--- config.mk ---
export PLATFORM = asap7
export DESIGN_NAME = pc_ctrl_unit_flat
export DESIGN_NICKNAME = d
export VERILOG_FILES = /design/src/rtl/pc_ctrl_unit_if.sv /design/src/rtl/pc_ctrl_unit.sv /design/src/flat_wrapper.sv
export SDC_FILE = /design/constraint.sdc
export NUM_CORES = 1
export LEC_CHECK = 0
export ABC_CLOCK_PERIOD_IN_PS = 290
export BUFFER_PORTS_ARGS = -buffer_cell BUFx2_ASAP7_75t_R
export CORE_ASPECT_RATIO = 1.5
export CORE_UTILIZATION = 35
export CORNER = BC
export CTS_CLUSTER_DIAMETER = 8
export DETAILED_ROUTE_END_ITERATION = 16
export SLEW_MARGIN = 15
export SYNTH_ARGS = -nofsm -noshare
export SYNTH_HDL_FRONTEND = slang
export SYNTH_SLANG_ARGS = --single-unit
export TNS_END_PERCENT = 5
--- constraint.sdc ---
# times in ps, capacitances in fF
create_clock -name clk -period 290 [get_ports clk]
set_input_delay 14.5 -clock clk [delete_from_list [all_inputs] [get_ports clk]]
set_output_delay 14.5 -clock clk [all_outputs]
set_load 0.5 [all_outputs]
--- src/rtl/pc_ctrl_unit_if.sv ---
// ============================================================================
//  Module      : pc_ctrl_unit_if
//  Description : Request/response bundle between the hazard unit / EX branch
//                logic (master) and the fetch-stage PC controller (slave).
//  Revision    : 1.0 - initial release
// ============================================================================
`default_nettype none

interface pc_ctrl_unit_if #(
  parameter int WIDTH = 32,
  parameter int CNT_W = 16
);
  // Requests toward the controller
  logic             stall_req;
  logic             branch_taken;
  logic [WIDTH-1:0] branch_target;
  logic             halt_req;
  logic             resume;
  // Controls toward the fetch stage
  logic             pc_en;
  logic             pc_src;
  logic [WIDTH-1:0] pc_target;
  logic             flush_if_id;
  logic             flush_id_ex;
  logic             halted;
  logic             stall_timeout;
  logic [CNT_W-1:0] redirect_cnt;
  logic [CNT_W-1:0] stall_cnt_tot;

  modport master (
    output stall_req, branch_taken, branch_target, halt_req, resume,
    input  pc_en, pc_src, pc_target, flush_if_id, flush_id_ex, halted,
    input  stall_timeout, redirect_cnt, stall_cnt_tot
  );

  modport slave (
    input  stall_req, branch_taken, branch_target, halt_req, resume,
    output pc_en, pc_src, pc_target, flush_if_id, flush_id_ex, halted,
    output stall_timeout, redirect_cnt, stall_cnt_tot
  );
endinterface

`default_nettype wire

--- src/rtl/pc_ctrl_unit.sv ---
// ============================================================================
//  Module      : pc_ctrl_unit
//  Description : Fetch-stage PC sequencer. Produces PC enable, PC mux select,
//                registered redirect target and IF/ID, ID/EX flush strobes
//                from stall, branch-resolution and halt requests.
//                Optional statistics counters: define PC_CTRL_STATS_EN.
//  Revision    : 1.0 - initial release
// ============================================================================
`default_nettype none

module pc_ctrl_unit #(
  parameter int WIDTH     = 32,
  parameter int STALL_MAX = 15,
  parameter int CNT_W     = 16
) (
  input  wire logic      clk,
  input  wire logic      rst,
  pc_ctrl_unit_if.slave  bus
);

  localparam int                STALL_W   = $clog2(STALL_MAX + 1);
  localparam logic [STALL_W-1:0] STALL_LIM = STALL_W'(STALL_MAX);
  localparam logic [STALL_W-1:0] STALL_ONE = STALL_W'(1);

  typedef enum logic [1:0] {
    RUN   = 2'd0,
    STALL = 2'd1,
    REDIR = 2'd2,
    HALT  = 2'd3
  } state_t;

  state_t             state;
  state_t             state_nxt;
  logic [WIDTH-1:0]   target_q;
  logic               load_target;
  logic [STALL_W-1:0] stall_cnt;
  logic [STALL_W-1:0] stall_cnt_nxt;
  logic               timeout_q;
  logic               timeout_nxt;

  logic pc_en;
  logic pc_src;
  logic flush_if_id;
  logic flush_id_ex;
  logic halted;

  // Next-state, counter update and combinational fetch controls
  always_comb begin
    state_nxt     = state;
    stall_cnt_nxt = stall_cnt;
    timeout_nxt   = timeout_q;
    load_target   = 1'b0;
    pc_en         = 1'b0;
    pc_src        = 1'b0;
    flush_if_id   = 1'b0;
    flush_id_ex   = 1'b0;
    halted        = 1'b0;

    case (state)
      // STALL with stall_req dropped falls through to the RUN rules in
      // the same cycle, so both states share one priority chain.
      RUN, STALL: begin
        if (bus.branch_taken) begin
          load_target   = 1'b1;
          flush_if_id   = 1'b1;
          flush_id_ex   = 1'b1;
          stall_cnt_nxt = '0;
          state_nxt     = REDIR;
        end else if (bus.stall_req) begin
          flush_id_ex = 1'b1;
          state_nxt   = STALL;
          if (state == RUN) begin
            stall_cnt_nxt = STALL_ONE;
          end else if (stall_cnt != STALL_LIM) begin
            stall_cnt_nxt = stall_cnt + STALL_ONE;
          end
          if (stall_cnt_nxt == STALL_LIM) begin
            timeout_nxt = 1'b1;
          end
        end else if (bus.halt_req) begin
          stall_cnt_nxt = '0;
          state_nxt     = HALT;
        end else begin
          pc_en         = 1'b1;
          stall_cnt_nxt = '0;
          state_nxt     = RUN;
        end
      end
      // One-cycle redirect; the instruction in EX is wrong-path, so its
      // stall/branch requests are not acted upon.
      REDIR: begin
        pc_en       = 1'b1;
        pc_src      = 1'b1;
        flush_if_id = 1'b1;
        flush_id_ex = 1'b1;
        state_nxt   = bus.halt_req ? HALT : RUN;
      end
      HALT: begin
        halted = 1'b1;
        if (bus.resume) begin
          state_nxt = RUN;
        end
      end
      default: begin
        state_nxt = RUN;
      end
    endcase

    // Reset holds the pipeline front end flushed and frozen.
    if (rst) begin
      pc_en       = 1'b0;
      pc_src      = 1'b0;
      flush_if_id = 1'b1;
      flush_id_ex = 1'b1;
      halted      = 1'b0;
    end
  end

  // State, redirect target, stall counter and sticky timeout registers
  always_ff @(posedge clk or posedge rst) begin
    if (rst) begin
      state     <= RUN;
      target_q  <= '0;
      stall_cnt <= '0;
      timeout_q <= 1'b0;
    end else begin
      state     <= state_nxt;
      stall_cnt <= stall_cnt_nxt;
      timeout_q <= timeout_nxt;
      if (load_target) begin
        target_q <= bus.branch_target;
      end
    end
  end

  assign bus.pc_en       = pc_en;
  assign bus.pc_src      = pc_src;
  assign bus.pc_target   = target_q;
  assign bus.flush_if_id = flush_if_id;
  assign bus.flush_id_ex = flush_id_ex;
  assign bus.halted      = halted;
  // Timeout is visible during the stall cycle that reaches the limit.
  assign bus.stall_timeout = timeout_nxt & ~rst;

`ifdef PC_CTRL_STATS_EN
  logic [CNT_W-1:0] redirect_cnt_q;
  logic [CNT_W-1:0] stall_cnt_tot_q;

  // Redirect and stall-cycle statistics, wrapping
  always_ff @(posedge clk or posedge rst) begin
    if (rst) begin
      redirect_cnt_q  <= '0;
      stall_cnt_tot_q <= '0;
    end else begin
      if (state_nxt == REDIR) begin
        redirect_cnt_q <= redirect_cnt_q + CNT_W'(1);
      end
      if (state == STALL) begin
        stall_cnt_tot_q <= stall_cnt_tot_q + CNT_W'(1);
      end
    end
  end

  assign bus.redirect_cnt  = redirect_cnt_q;
  assign bus.stall_cnt_tot = stall_cnt_tot_q;
`else
  assign bus.redirect_cnt  = '0;
  assign bus.stall_cnt_tot = '0;
`endif

endmodule

`default_nettype wire

--- src/flat_wrapper.sv ---
// flat-port wrapper written by rule: the top's interface ports become plain ports
module pc_ctrl_unit_flat 
#(
  parameter int WIDTH     = 32,
  parameter int STALL_MAX = 15,
  parameter int CNT_W     = 16
)
  (clk, rst, bus_stall_req, bus_branch_taken, bus_branch_target, bus_halt_req, bus_resume, bus_pc_en, bus_pc_src, bus_pc_target, bus_flush_if_id, bus_flush_id_ex, bus_halted, bus_stall_timeout, bus_redirect_cnt, bus_stall_cnt_tot);
  pc_ctrl_unit_if #(.WIDTH(WIDTH), .CNT_W(CNT_W)) bus_i ();
  input  wire logic clk;
  input  wire logic rst;
  input wire logic [$bits(bus_i.stall_req)-1:0] bus_stall_req;
  input wire logic [$bits(bus_i.branch_taken)-1:0] bus_branch_taken;
  input wire logic [$bits(bus_i.branch_target)-1:0] bus_branch_target;
  input wire logic [$bits(bus_i.halt_req)-1:0] bus_halt_req;
  input wire logic [$bits(bus_i.resume)-1:0] bus_resume;
  output wire logic [$bits(bus_i.pc_en)-1:0] bus_pc_en;
  output wire logic [$bits(bus_i.pc_src)-1:0] bus_pc_src;
  output wire logic [$bits(bus_i.pc_target)-1:0] bus_pc_target;
  output wire logic [$bits(bus_i.flush_if_id)-1:0] bus_flush_if_id;
  output wire logic [$bits(bus_i.flush_id_ex)-1:0] bus_flush_id_ex;
  output wire logic [$bits(bus_i.halted)-1:0] bus_halted;
  output wire logic [$bits(bus_i.stall_timeout)-1:0] bus_stall_timeout;
  output wire logic [$bits(bus_i.redirect_cnt)-1:0] bus_redirect_cnt;
  output wire logic [$bits(bus_i.stall_cnt_tot)-1:0] bus_stall_cnt_tot;
  assign bus_i.stall_req = bus_stall_req;
  assign bus_i.branch_taken = bus_branch_taken;
  assign bus_i.branch_target = bus_branch_target;
  assign bus_i.halt_req = bus_halt_req;
  assign bus_i.resume = bus_resume;
  assign bus_pc_en = bus_i.pc_en;
  assign bus_pc_src = bus_i.pc_src;
  assign bus_pc_target = bus_i.pc_target;
  assign bus_flush_if_id = bus_i.flush_if_id;
  assign bus_flush_id_ex = bus_i.flush_id_ex;
  assign bus_halted = bus_i.halted;
  assign bus_stall_timeout = bus_i.stall_timeout;
  assign bus_redirect_cnt = bus_i.redirect_cnt;
  assign bus_stall_cnt_tot = bus_i.stall_cnt_tot;
  pc_ctrl_unit #(.WIDTH(WIDTH), .STALL_MAX(STALL_MAX), .CNT_W(CNT_W)) u_core (.clk(clk), .rst(rst), .bus(bus_i));
endmodule
==> results of run 1 <==
cells by family after synthesis:
| family | share of synthesized area [%] |
|---|---|
| flip-flops | 49.5 |
| other | 0.293 |
| AO/OA/AOI/OAI | 16.6 |
| AND/OR/NAND/NOR | 15.8 |
| buffers and inverters | 17.8 |
repair_timing:
action	in CTS	in global routing
setup endpoints to repair	0	0
hold endpoints to repair	34	0
setup buffers	0	0
hold buffers	66	0
worst register-to-register path, stage delays in order, from the launching register on:
cell and delay (ps):
DFFASRHQNx1_ASAP7_75t_R 85, NAND2x2_ASAP7_75t_R 43, BUFx6f_ASAP7_75t_R 29, OA21x2_ASAP7_75t_R 42
layout by cell type, fill, tap and decap left out:
cell,instances
OA211x2_ASAP7_75t_R,2
NAND2x1_ASAP7_75t_R,34
AND2x4_ASAP7_75t_R,1
OR2x2_ASAP7_75t_R,2
AOI21x1_ASAP7_75t_R,2
OR4x1_ASAP7_75t_R,2
BUFx6f_ASAP7_75t_R,1
BUFx2_ASAP7_75t_R,141
OAI22x1_ASAP7_75t_R,1
OAI21x1_ASAP7_75t_R,3
OR3x1_ASAP7_75t_R,5
OR5x1_ASAP7_75t_R,1
AND3x1_ASAP7_75t_R,2
TIELOx1_ASAP7_75t_R,32
BUFx8_ASAP7_75t_R,2
INVx8_ASAP7_75t_R,1
INVx1_ASAP7_75t_R,39
TIEHIx1_ASAP7_75t_R,39
AO21x1_ASAP7_75t_R,6
NAND2x2_ASAP7_75t_R,1
NOR2x1_ASAP7_75t_R,2
DFFASRHQNx1_ASAP7_75t_R,39
BUFx3_ASAP7_75t_R,2
BUFx4_ASAP7_75t_R,5
INVx4_ASAP7_75t_R,1
NAND3x1_ASAP7_75t_R,1
OA21x2_ASAP7_75t_R,34
state kept, by name, indices dropped and copies added, names as in the netlist:
register,flops
u_core.bus.pc_target,32
u_core.stall_cnt,4
u_core.state,2
u_core.timeout_q,1
area by class of cell:
cell class                 instances  area (um2)  area share [%]
clock buffer                       7       0.860            1.98
timing repair buffer             144        10.6            24.5
clock inverter                     1      0.0875           0.202
tie                               71        3.11            7.16
sequential                        39        14.8            34.1
inverter                          40        1.85            4.27
tap                               82        2.39            5.52
multi-input combinational         99        9.67            22.3
power breakdown:
group | switching, uW | leakage [uW] | total (uW) | internal [uW]
registers | 88.2 | 0.00471 | 423 | 335
logic | 169 | 0.0148 | 425 | 255
clock network | 68.4 | 0.000750 | 143 | 74.3
per-stage QoR:
stage	power, uW	cells
2_1_floorplan	732	290
3_3_place_gp	834	409
3_5_place_dp	836	409
4_1_cts	998	483
5_1_grt	1030	483
6_report	990	483
layer usage:
| layer | up-vias | track usage [%] | wire length [um] |
|---|---|---|---|
| M1 | 932 | - | - |
| M2 | 1227 | 11.7 | 214 |
| M3 | 138 | 11.2 | 276 |
| M4 | 56 | 3.82 | 69 |
| M5 | 0 | 3.47 | 48 |
| M6 | 0 | 0 | 0 |
| M7 | - | 0 | 0 |
how the worst max path moves through the flow:
stage | slack (ps) | cells after the start | endpoint
3_3_place_gp | 89 | 3 | u_core.bus.pc_target[8]
4_1_cts | 60 | 5 | bus_stall_timeout
6_report | 60 | 5 | bus_stall_timeout
2_1_floorplan | 139 | 2 | bus_stall_timeout
3_5_place_dp | 88 | 3 | u_core.bus.pc_target[8]
5_1_grt | 52 | 5 | bus_stall_timeout
==> reports/results.md, run 1 <==
| Item | Value | Unit |
|---|---|---|
| Max clock buf depth | 2 | - |
| Hold EP | u_core.state[0] | - |
| Cell class contributing the biggest share of worst-path delay | flip-flops | - |
| Final setup slack of the worst path | 59.9 | ps |
| Synth Cell Area | 29.8 | um2 |
| Top-level port count | 108 | - |
| Fraction of synthesized cell area taken by the top area cell type | 49.5 | % |
| CTS-repair resized insts | 0 | - |
| Share of synthesized flip-flops with an asynchronous set or reset | 100 | % |
| Worst hold start | bus_stall_req | - |
| Total half-perimeter wirelength after legalization and detailed placement | 441 | um |
| Max Freq | 4350 | MHz |
| Sort of element at the end of the critical path | primary output | - |
| Critical-path top delay cell | DFFASRHQNx1_ASAP7_75t_R | - |
| Weighted congestion reported at the end of routability-driven placement | 0.522 | - |
| Number of global-route vias before repair | 2358 | - |
| Nets | 438 | - |
| Number of sinks driven by the clock tree | 39 | - |
| Worst setup path class | reg2out | - |
| Cell area after placement | 37.6 | um2 |
| Vias per std cell | 4.87 | - |
| Total number of vias | 2353 | - |
| CP max FO | 10 | - |
| Global-route wire length before repair | 997 | um |
| Clock input transition at the sequential cells of the worst setup and hold paths | 17 | ps |
| Average wire length per cell after detail routing | 1.26 | um |
| Peak per-stage delay on the critical path | 86 | ps |
| Reported max-cap violation count | 0 | - |
| CTS Buf Count | 5 | - |
| Most used standard cells in the synthesized netlist | 39 x DFFASRHQNx1_ASAP7_75t_R, 39 x INVx1_ASAP7_75t_R, 34 x NAND2x1_ASAP7_75t_R, 34 x OA21x2_ASAP7_75t_R, 33 x BUFx2_ASAP7_75t_R | - |
| Die X-Extent | 9.54 | um |
| Area growth syn-to-layout | 45.2 | % |
| Timing startpoint of the critical path | u_core.state[1] | - |
| Die span in y | 13.3 | um |
| Capture instance of the worst register-to-register path | u_core.bus.pc_target[13] | - |
| TritonCTS clock tree | built | - |
| Peak ir drop on the vdd network | 0.00437 | V |
| Dominant cell type by area after synthesis | DFFASRHQNx1_ASAP7_75t_R | - |
| Arrival @ worst endpoint | 216 | ps |
| GRT Total Usage | 6.06 | % |
| Startpoint of the lowest-slack register-to-register path | u_core.state[1] | - |
| Fraction of final layout cells sized beyond drive strength 1 | 48.1 | % |
| Count of fill cells added during filler insertion | 471 | - |
| Min Tclk post-route | 230 | ps |
| Final worst clock skew | 1.81 | ps |
| Number of antenna cells inserted | 0 | - |
| Sequential fraction of the synthesis area | 49.5 | % |
| Kind of start point of the critical path | flop | - |
| TritonRoute pass-1 iters | 4 | - |
| Outcome | complete, no violations | - |
| Leakage Power | 0.0202 | uW |
| Worst-Skew Late Latency | 41 | ps |
| Initial core utilization | 35.9 | % |
| Tightest slew margin relative to the limit | 54.9 | % |
| Placeable Area | 83.1 | um2 |
| Count of unique library cells instantiated by Yosys | 25 | - |
| Cells after synthesis | 221 | - |
| Max-slew violation total from the final report | 0 | - |
| Maximum number of pins on one net before global-route repair | 37 | - |
| Number of buffer and inverter stages on the critical path | 2 | - |
| Final design utilization | 52.2 | % |
| Unrepaired setup endpoints after global routing | no | - |
| First-iteration detailed-routing DRC count | 36 | - |
| Number of cells on the worst hold path | 3 | - |
| Share of the cycle needed by the critical path after routing | 79.4 | % |
| Flop-to-flop setup slack | 79 | ps |
| Power per cell area | 22800 | mW/mm2 |
| Cell-by-cell trace of the critical path | INVx8 > OR5x1 > OAI21x1 > AND2x4 > BUFx2 | - |
| Setup total negative slack | 0 | ps |
| Total number of placement rows | 41 | - |
| Number of synthesized register bits | 39 | - |
| Number of warnings issued by yosys | 1 | - |
| Global-route congestion overflow total | 0 | - |
| Worst Reg-to-Reg Cells | 3 | - |
| Worst slack on hold paths | 1.72 | ps |
| Number of failing hold endpoints at the final stage | 0 | - |
| Required time reported for the critical path endpoint | 276 | ps |
| H-tree depth | 2 | - |
| Area enclosed by the die boundary | 127 | um2 |
| Finished Cell Area | 43.3 | um2 |
| Final setup violating endpoints | 0 | - |
| DRT antenna net count | 0 | - |
| DRC violation count after routing | 0 | - |
| Root buffer cell | BUFx4_ASAP7_75t_R | - |
| PortBufs | 75 | - |
| Mean instance size in the synthesized netlist | 0.135 | um2 |
| Worst Max-Slew Pin Slew | 144 | ps |
| Detailed Route WL | 609 | um |
| Ys flop type | DFFASRHQNx1_ASAP7_75t_R | - |
| Pre-CTS setup slack | 88.2 | ps |
| Top cells by area in the synthesized netlist | DFFASRHQNx1_ASAP7_75t_R 50%, OA21x2_ASAP7_75t_R 12%, NAND2x1_ASAP7_75t_R 10%, BUFx2_ASAP7_75t_R 8.1%, INVx1_ASAP7_75t_R 5.7% | - |
| Worst hold path type | in2reg | - |
No activity file was read; power rests on OpenSTA's default activity.
==> run 2: changes to the inputs <==
Settings changed: ABC_CLOCK_PERIOD_IN_PS 290 to 197, PLACE_DENSITY set to 0.65.
Clock period 290 ps to 197 ps, I/O delays scaled along.
==> run 2 against run 1 <==
Compared with the run above:
- cell area increased by 0.64%
- routed wire length increased by 3.1%
- count of clock-buffer cells in the layout decreased by 1
- non-clock buffer count increased by 6
- cell count increased by 1.0%
- setup slack got worse by 52 ps
- sequential share of layout area decreased by 0.22 points
- first-iteration DRC count increased by 17%
- sequential power increased by 42%
- critical path type unchanged
- highest routed layer unchanged
==> reports/results.md, run 2 (synthesis results as in run 1) <==
| Item | Value | Unit | Change |
|---|---|---|---|
| Fraction of final layout cells sized beyond drive strength 1 | 48.8 | % | was 48.1% |
| Worst setup path class | reg2out | - | unchanged |
| Area growth syn-to-layout | 46.2 | % | was 45.2% |
| Unrepaired setup endpoints after global routing | no | - | unchanged |
| Max FFs per register | 32 | - | unchanged |
| Most frequent cells in the layout | 145 x BUFx2_ASAP7_75t_R, 39 x INVx1_ASAP7_75t_R, 39 x DFFASRHQNx1_ASAP7_75t_R, 39 x TIEHIx1_ASAP7_75t_R | - | was 141 x BUFx2_ASAP7_75t_R, 39 x INVx1_ASAP7_75t_R, 39 x DFFASRHQNx1_ASAP7_75t_R, 39 x TIEHIx1_ASAP7_75t_R |
| GRT Total Usage | 6.33 | % | was 6.06% |
| Capture instance of the worst register-to-register path | u_core.bus.pc_target[2] | - | was u_core.bus.pc_target[13] |
| Global-route congestion overflow total | 0 | - | unchanged |
| Die X-Extent | 9.54 | um | unchanged |
| Final setup violating endpoints | 0 | - | unchanged |
| Worst Reg-to-Reg Cells | 5 | - | was 3 |
| Total number of placement rows | 41 | - | unchanged |
| Sort of element at the end of the critical path | primary output | - | unchanged |
| Number of antenna cells inserted | 0 | - | unchanged |
| Number of global-route vias before repair | 2419 | - | was 2358 |
| Number of cells on the worst hold path | 4 | - | was 3 |
| DRC violation count after routing | 0 | - | unchanged |
| DRT antenna net count | 0 | - | unchanged |
| TritonRoute pass-1 iters | 2 | - | was 4 |
| TritonCTS clock tree | built | - | unchanged |
| Reported max-cap violation count | 0 | - | unchanged |
| Total half-perimeter wirelength after legalization and detailed placement | 446 | um | was 441 um |
| Final worst clock skew | 1.68 | ps | was 1.81 ps |
| Leakage Power | 0.0204 | uW | was 0.0202 uW |
| First-iteration detailed-routing DRC count | 42 | - | was 36 |
| Root buffer cell | BUFx4_ASAP7_75t_R | - | unchanged |
| Outcome | complete, no violations | - | unchanged |
| Commonest non-fill, non-tap cell in the layout | BUFx2_ASAP7_75t_R | - | unchanged |
| Min Tclk post-route | 189 | ps |  |
| CTS Buf Count | 5 | - | unchanged |
| Cell count after placement | 411 | - | was 409 |
| Max-slew violation total from the final report | 0 | - | unchanged |
| Die span in y | 13.3 | um | unchanged |
| Max Freq | 5280 | MHz |  |
| Clock input transition at the sequential cells of the worst setup and hold paths | 17 | ps | about the same |
| Number of non-filler instances in the completed layout | 488 | - | was 483 |
| Weighted congestion reported at the end of routability-driven placement | 0.533 | - | was 0.522 |
| Top-level port count | 108 | - | unchanged |
| Setup total negative slack | 0 | ps | unchanged |
| Startpoint of the lowest-slack register-to-register path | u_core.state[1] | - | unchanged |
| Worst-Skew Late Latency | 41 | ps | about the same |
| Maximum number of pins on one net before global-route repair | 38 | - | was 37 |
| PortBufs | 75 | - | unchanged |
| Detailed Route WL | 628 | um | was 609 um |
| Nets | 444 | - | was 438 |
| Total number of vias | 2395 | - | was 2353 |
| Required time reported for the critical path endpoint | 187 | ps | was 276 ps |
| Worst slack on hold paths | 4.44 | ps | was 1.72 ps |
| Placeable Area | 83.1 | um2 | unchanged |
| Arrival @ worst endpoint | 180 | ps | was 216 ps |
| Initial core utilization | 35.9 | % | unchanged |
| Average wire length per cell after detail routing | 1.29 | um | was 1.26 um |
| Vias per std cell | 4.91 | - | was 4.87 |
| Flop-to-flop setup slack | 47 | ps | was 79 ps |
| Peak ir drop on the vdd network | 0.00533 | V | was 0.00437 V |
| Hold EP | u_core.bus.pc_target[30] | - | was u_core.state[0] |
| CP max FO | 7 | - | was 10 |
| Max clock buf depth | 2 | - | unchanged |
| H-tree depth | 2 | - | unchanged |
| Area enclosed by the die boundary | 127 | um2 | unchanged |
| Kind of start point of the critical path | flop | - | unchanged |
| Power per cell area | 32800 | mW/mm2 | was 22800 mW/mm2 |
| Global-route wire length before repair | 1040 | um | was 997 um |
| Worst hold path type | in2reg | - | unchanged |
| Worst Max-Slew Pin Slew | 61.9 | ps | was 144 ps |
| Worst hold start | bus_branch_target[30] | - | was bus_stall_req |
| Number of sinks driven by the clock tree | 39 | - | unchanged |
| Tightest slew margin relative to the limit | 80.7 | % | was 54.9% |
| Number of failing hold endpoints at the final stage | 0 | - | unchanged |
| Share of the cycle needed by the critical path after routing | 96.2 | % |  |
[run 2: changes by cell type in the layout (fill, tap and decap cells not counted)]
cell / change
BUFx8_ASAP7_75t_R: -2
INVx4_ASAP7_75t_R: -1
INVx3_ASAP7_75t_R: +1
BUFx2_ASAP7_75t_R: +4
BUFx3_ASAP7_75t_R: +1
BUFx6f_ASAP7_75t_R: +1
BUFx4f_ASAP7_75t_R: +1
[run 2: worst max-delay path by stage]
stage / startpoint / end / slack [ps]
after floorplan: u_core.state[1] / u_core.bus.pc_target[2] / 53
after global placement: u_core.state[1] / u_core.bus.pc_target[2] / 35
after detailed placement: u_core.state[1] / u_core.bus.pc_target[29] / 34
after CTS: u_core.state[1] / bus_flush_if_id / 4
after global routing: u_core.state[0] / bus_stall_timeout / 0.9
final: u_core.state[0] / bus_stall_timeout / 8
[run 2: worst max-delay path, cell delays in order (launching register included)]
cell,delay [ps]
DFFASRHQNx1_ASAP7_75t_R,59
OR5x1_ASAP7_75t_R,38
OAI21x1_ASAP7_75t_R,13
AND2x4_ASAP7_75t_R,15
BUFx2_ASAP7_75t_R,12
[run 2: layer usage]
| metal | share of wire (%) | vias to the layer above | wire, um | global-route usage (%) |
|---|---|---|---|---|
| M7 | 0 | - | 0 | 0 |
| M6 | 0 | 0 | 0 | 0 |
| M5 | 6.8 | 0 | 43 | 3.11 |
| M4 | 13 | 50 | 81 | 3.98 |
| M3 | 46 | 153 | 291 | 12.1 |
| M2 | 34 | 1249 | 213 | 12.2 |
| M1 | - | 943 | - | - |
[run 2: cell type report]
class	count	area, um2
Multi-Input combinational cell	99	9.67
Fill cell	464	39.5
Timing Repair Buffer	150	11.2
Clock buffer	6	0.583
Tie cell	71	3.11
Tap cell	82	2.39
Clock inverter	1	0.0729
Sequential cell	39	14.8
Inverter	40	1.85
[run 2: repair_timing]
| item | 4_1_cts | 5_1_grt |
|---|---|---|
| cloned | 0 | 0 |
| hold buffers | 69 | 0 |
| setup endpoints to repair | 2 | 1 |
| gates resized for setup | 0 | 1 |
| setup buffers | 1 | 0 |
| hold endpoints to repair | 47 | 0 |
[run 2: report_power, final]
group / switching (uW) / leakage [uW] / total [uW] / internal (uW)
combinational: 281 / 0.0152 / 669 / 388
clock: 92.2 / 0.000473 / 162 / 70.1
sequential: 107 / 0.00471 / 600 / 493
[run 2: through the flow]
stage | util (%) | cell area (um2) | power [uW] | setup slack [ps]
3_3_place_gp | 45.4 | 37.8 | 1230 | 34.9
5_1_grt | 52.5 | 43.6 | 1490 | 0.853
6_report | 52.5 | 43.6 | 1430 | 7.51
4_1_cts | 52.5 | 43.6 | 1440 | 3.75
3_5_place_dp | 45.4 | 37.8 | 1240 | 34.1
2_1_floorplan | - | 32.9 | 1080 | 52.6
==> run 3: changes to the inputs <==
Settings changed: CORE_MARGIN set to 0.5.
==> run 3 against run 2 <==
Compared with the run above:
- clock skew up 0.72 ps
- fmax shrank 1.1%
- global-route usage up 0.57 points
- power grew 5.3%
- hold slack got worse by 3.7 ps
==> reports/results.md, run 3 (synthesis results as in run 1) <==
| Item | Value | Unit | Change |
|---|---|---|---|
| Sum of internal, switching and leakage power | 1510 | uW | was 1430 uW |
| Number of non-filler instances in the completed layout | 494 | - | was 488 |
| Max-slew violation total from the final report | 0 | - | unchanged |
| Startpoint of the lowest-slack register-to-register path | u_core.state[1] | - | unchanged |
| Worst-Skew Late Latency | 41 | ps | about the same |
| Placeable Area | 82.5 | um2 | was 83.1 um2 |
| Global-route wire length before repair | 919 | um | was 1040 um |
| CP max FO | 8 | - | was 7 |
| Routed M2 length | 201 | um | was 213 um |
| Cell count after placement | 411 | - | unchanged |
| Nets | 450 | - | was 444 |
| Total half-perimeter wirelength after legalization and detailed placement | 405 | um | was 446 um |
| Total number of vias | 2343 | - | was 2395 |
| Worst setup path class | reg2out | - | unchanged |
| Tightest slew margin relative to the limit | 83.0 | % | was 80.7% |
| Max Freq | 5220 | MHz | was 5280 MHz |
| Weighted congestion reported at the end of routability-driven placement | 0.540 | - | was 0.533 |
| Number of sinks driven by the clock tree | 39 | - | unchanged |
| Fraction of final layout cells sized beyond drive strength 1 | 49.5 | % | was 48.8% |
| Kind of start point of the critical path | flop | - | unchanged |
| Fraction of power spent switching nets | 32.0 | % | was 33.6% |
| Area growth syn-to-layout | 48.9 | % | was 46.2% |
| Reported max-cap violation count | 0 | - | unchanged |
| Flop-to-flop setup slack | 34 | ps | was 47 ps |
| Detailed Route WL | 548 | um | was 628 um |
| Pre-CTS setup slack | 34.7 | ps | was 34.1 ps |
| Maximum number of pins on one net before global-route repair | 32 | - | was 38 |
| Final setup violating endpoints | 0 | - | unchanged |
| Worst Reg-to-Reg Cells | 4 | - | was 5 |
| DRT antenna net count | 0 | - | unchanged |
| Worst Max-Slew Pin Slew | 54.6 | ps | was 61.9 ps |
| Clock share of power | 14.0 | % | was 11.3% |
| Sort of element at the end of the critical path | primary output | - | unchanged |
| Leakage Power | 0.0212 | uW | was 0.0204 uW |
| Share of the cycle needed by the critical path after routing | 97.3 | % | was 96.2% |
| Number of global-route vias before repair | 2228 | - | was 2419 |
| Clock input transition at the sequential cells of the worst setup and hold paths | 16 | ps | was 17 ps |
| Peak ir drop on the vdd network | 0.00834 | V | was 0.00533 V |
| Net Switching | 482 | uW | was 480 uW |
| Commonest non-fill, non-tap cell in the layout | BUFx2_ASAP7_75t_R | - | unchanged |
| Outcome | complete, no violations | - | unchanged |
| Power per cell area | 33900 | mW/mm2 | was 32800 mW/mm2 |
| Min Tclk post-route | 192 | ps | was 189 ps |
| Multi-input combinational cell area | 9.67 | um2 | unchanged |
| First-iteration detailed-routing DRC count | 26 | - | was 42 |
| Proportion of power drawn by combinational gates | 46.3 | % | was 46.7% |
| Most frequent cells in the layout | 144 x BUFx2_ASAP7_75t_R, 39 x INVx1_ASAP7_75t_R, 39 x DFFASRHQNx1_ASAP7_75t_R, 39 x TIEHIx1_ASAP7_75t_R | - | was 145 x BUFx2_ASAP7_75t_R, 39 x INVx1_ASAP7_75t_R, 39 x DFFASRHQNx1_ASAP7_75t_R, 39 x TIEHIx1_ASAP7_75t_R |
| Final setup slack of the worst path | 5.39 | ps | was 7.51 ps |
| Average wire length per cell after detail routing | 1.11 | um | was 1.29 um |
| Arrival @ worst endpoint | 182 | ps | was 180 ps |
| Combined flip-flop and latch cell area | 14.8 | um2 | unchanged |
| Unrepaired setup endpoints after global routing | yes | - | was no |
| Initial core utilization | 36.2 | % | was 35.9% |
| Required time reported for the critical path endpoint | 187 | ps | about the same |
| Number of failing hold endpoints at the final stage | 0 | - | unchanged |
| Reg power frac | 39.7 | % | was 41.9% |
| Die span in y | 12.3 | um | was 13.3 um |
| Count of fill cells added during filler insertion | 446 | - | was 464 |
| Total number of placement rows | 41 | - | unchanged |
| Routed wire length on M3 | 261 | um | was 291 um |
| Area enclosed by the die boundary | 105 | um2 | was 127 um2 |
| PortBufs | 75 | - | unchanged |
| TritonRoute pass-1 iters | 2 | - | unchanged |
| Worst hold path type | in2async | - | was in2reg |
| GRT Total Usage | 6.90 | % | was 6.33% |
| Top-level port count | 108 | - | unchanged |
| TritonCTS clock tree | built | - | unchanged |
| Setup total negative slack | 0 | ps | unchanged |
| Vias per std cell | 4.74 | - | was 4.91 |
| Final worst clock skew | 2.40 | ps | was 1.68 ps |
| Number of antenna cells inserted | 0 | - | unchanged |
| Max clock buf depth | 2 | - | unchanged |
| H-tree depth | 2 | - | unchanged |
| Internal power | 1020 | uW | was 951 uW |
| M4 wire length | 48 | um | was 81 um |
| Die X-Extent | 8.54 | um | was 9.54 um |
| Global-route congestion overflow total | 0 | - | unchanged |
| DRC violation count after routing | 0 | - | unchanged |
| Root buffer cell | BUFx4_ASAP7_75t_R | - | unchanged |
| Capture instance of the worst register-to-register path | u_core.bus.pc_target[15] | - | was u_core.bus.pc_target[2] |
| CTS Buf Count | 5 | - | unchanged |
| Max FFs per register | 32 | - | unchanged |
-- run 3: cell types whose count changed in the layout (fill, tap and decap cells not counted) --
cell,change
BUFx12_ASAP7_75t_R,+1
BUFx2_ASAP7_75t_R,-1
BUFx3_ASAP7_75t_R,+6
BUFx4f_ASAP7_75t_R,-1
BUFx6f_ASAP7_75t_R,+1
BUFx8_ASAP7_75t_R,+1
INVx3_ASAP7_75t_R,-1
-- run 3: what timing repair did --
| item | 4_1_cts | 5_1_grt |
|---|---|---|
| endpoints found under the setup margin | 1 | 1 |
| hold endpoints to repair | 37 | 0 |
| resized for setup | 2 | 1 |
| setup buffers | 1 | 5 |
| hold buffers | 70 | 0 |
-- run 3: metrics by stage --
stage | cell area [um2] | utilization (%) | hold slack [ps]
floorplan | 32.9 | - | 14.7
detailed placement | 37.8 | 45.8 | 23.8
finish | 44.4 | 53.9 | 0.712
CTS | 44.0 | 53.3 | 0.516
global placement | 37.8 | 45.8 | 23.6
global route | 44.4 | 53.9 | 1.33
-- run 3: cell type report --
cell class | instances | share of cell area, %
Clock buffer | 7 | 2.07
Inverter | 40 | 4.17
Timing Repair Buffer | 156 | 26.4
Tie cell | 71 | 6.99
Tap cell | 82 | 5.38
Multi-Input combinational cell | 99 | 21.8
Sequential cell | 39 | 33.3
-- run 3: power groups by stage --
stage               Clock (uW)  Sequential, uW  Combinational (uW)
floorplan                    0             599                 478
global placement             0             608                 623
detailed placement           0             609                 625
CTS                        217             599                 670
global route               227             608                 735
finish                     212             598                 697
-- run 3: how the worst max path moves through the flow --
stage                     depth (start not counted)  slack (ps)                       to            start
after floorplan                                   6          53  u_core.bus.pc_target[2]  u_core.state[1]
after global placement                            6          36        bus_stall_timeout  u_core.state[1]
after detailed placement                          6          35        bus_stall_timeout  u_core.state[1]
after CTS                                         6         0.3        bus_stall_timeout  u_core.state[1]
after global routing                              6        -0.4        bus_stall_timeout  u_core.state[1]
final                                             6           5        bus_stall_timeout  u_core.state[1]
-- run 3: critical path, cell delays in order (launching register included) --
cell	delay, ps
DFFASRHQNx1_ASAP7_75t_R	46
BUFx6f_ASAP7_75t_R	18
INVx8_ASAP7_75t_R	6
OR5x1_ASAP7_75t_R	27
OAI21x1_ASAP7_75t_R	13
AND2x4_ASAP7_75t_R	16
BUFx3_ASAP7_75t_R	11
-- run 3: layer usage --
layer	up-vias	part of all wire (%)	GRT usage [%]
M7	-	0	0
M6	0	0	0
M5	0	6.8	3.38
M4	61	8.8	2.23
M3	142	48	13.4
M2	1185	37	15.1
M1	955	-	-
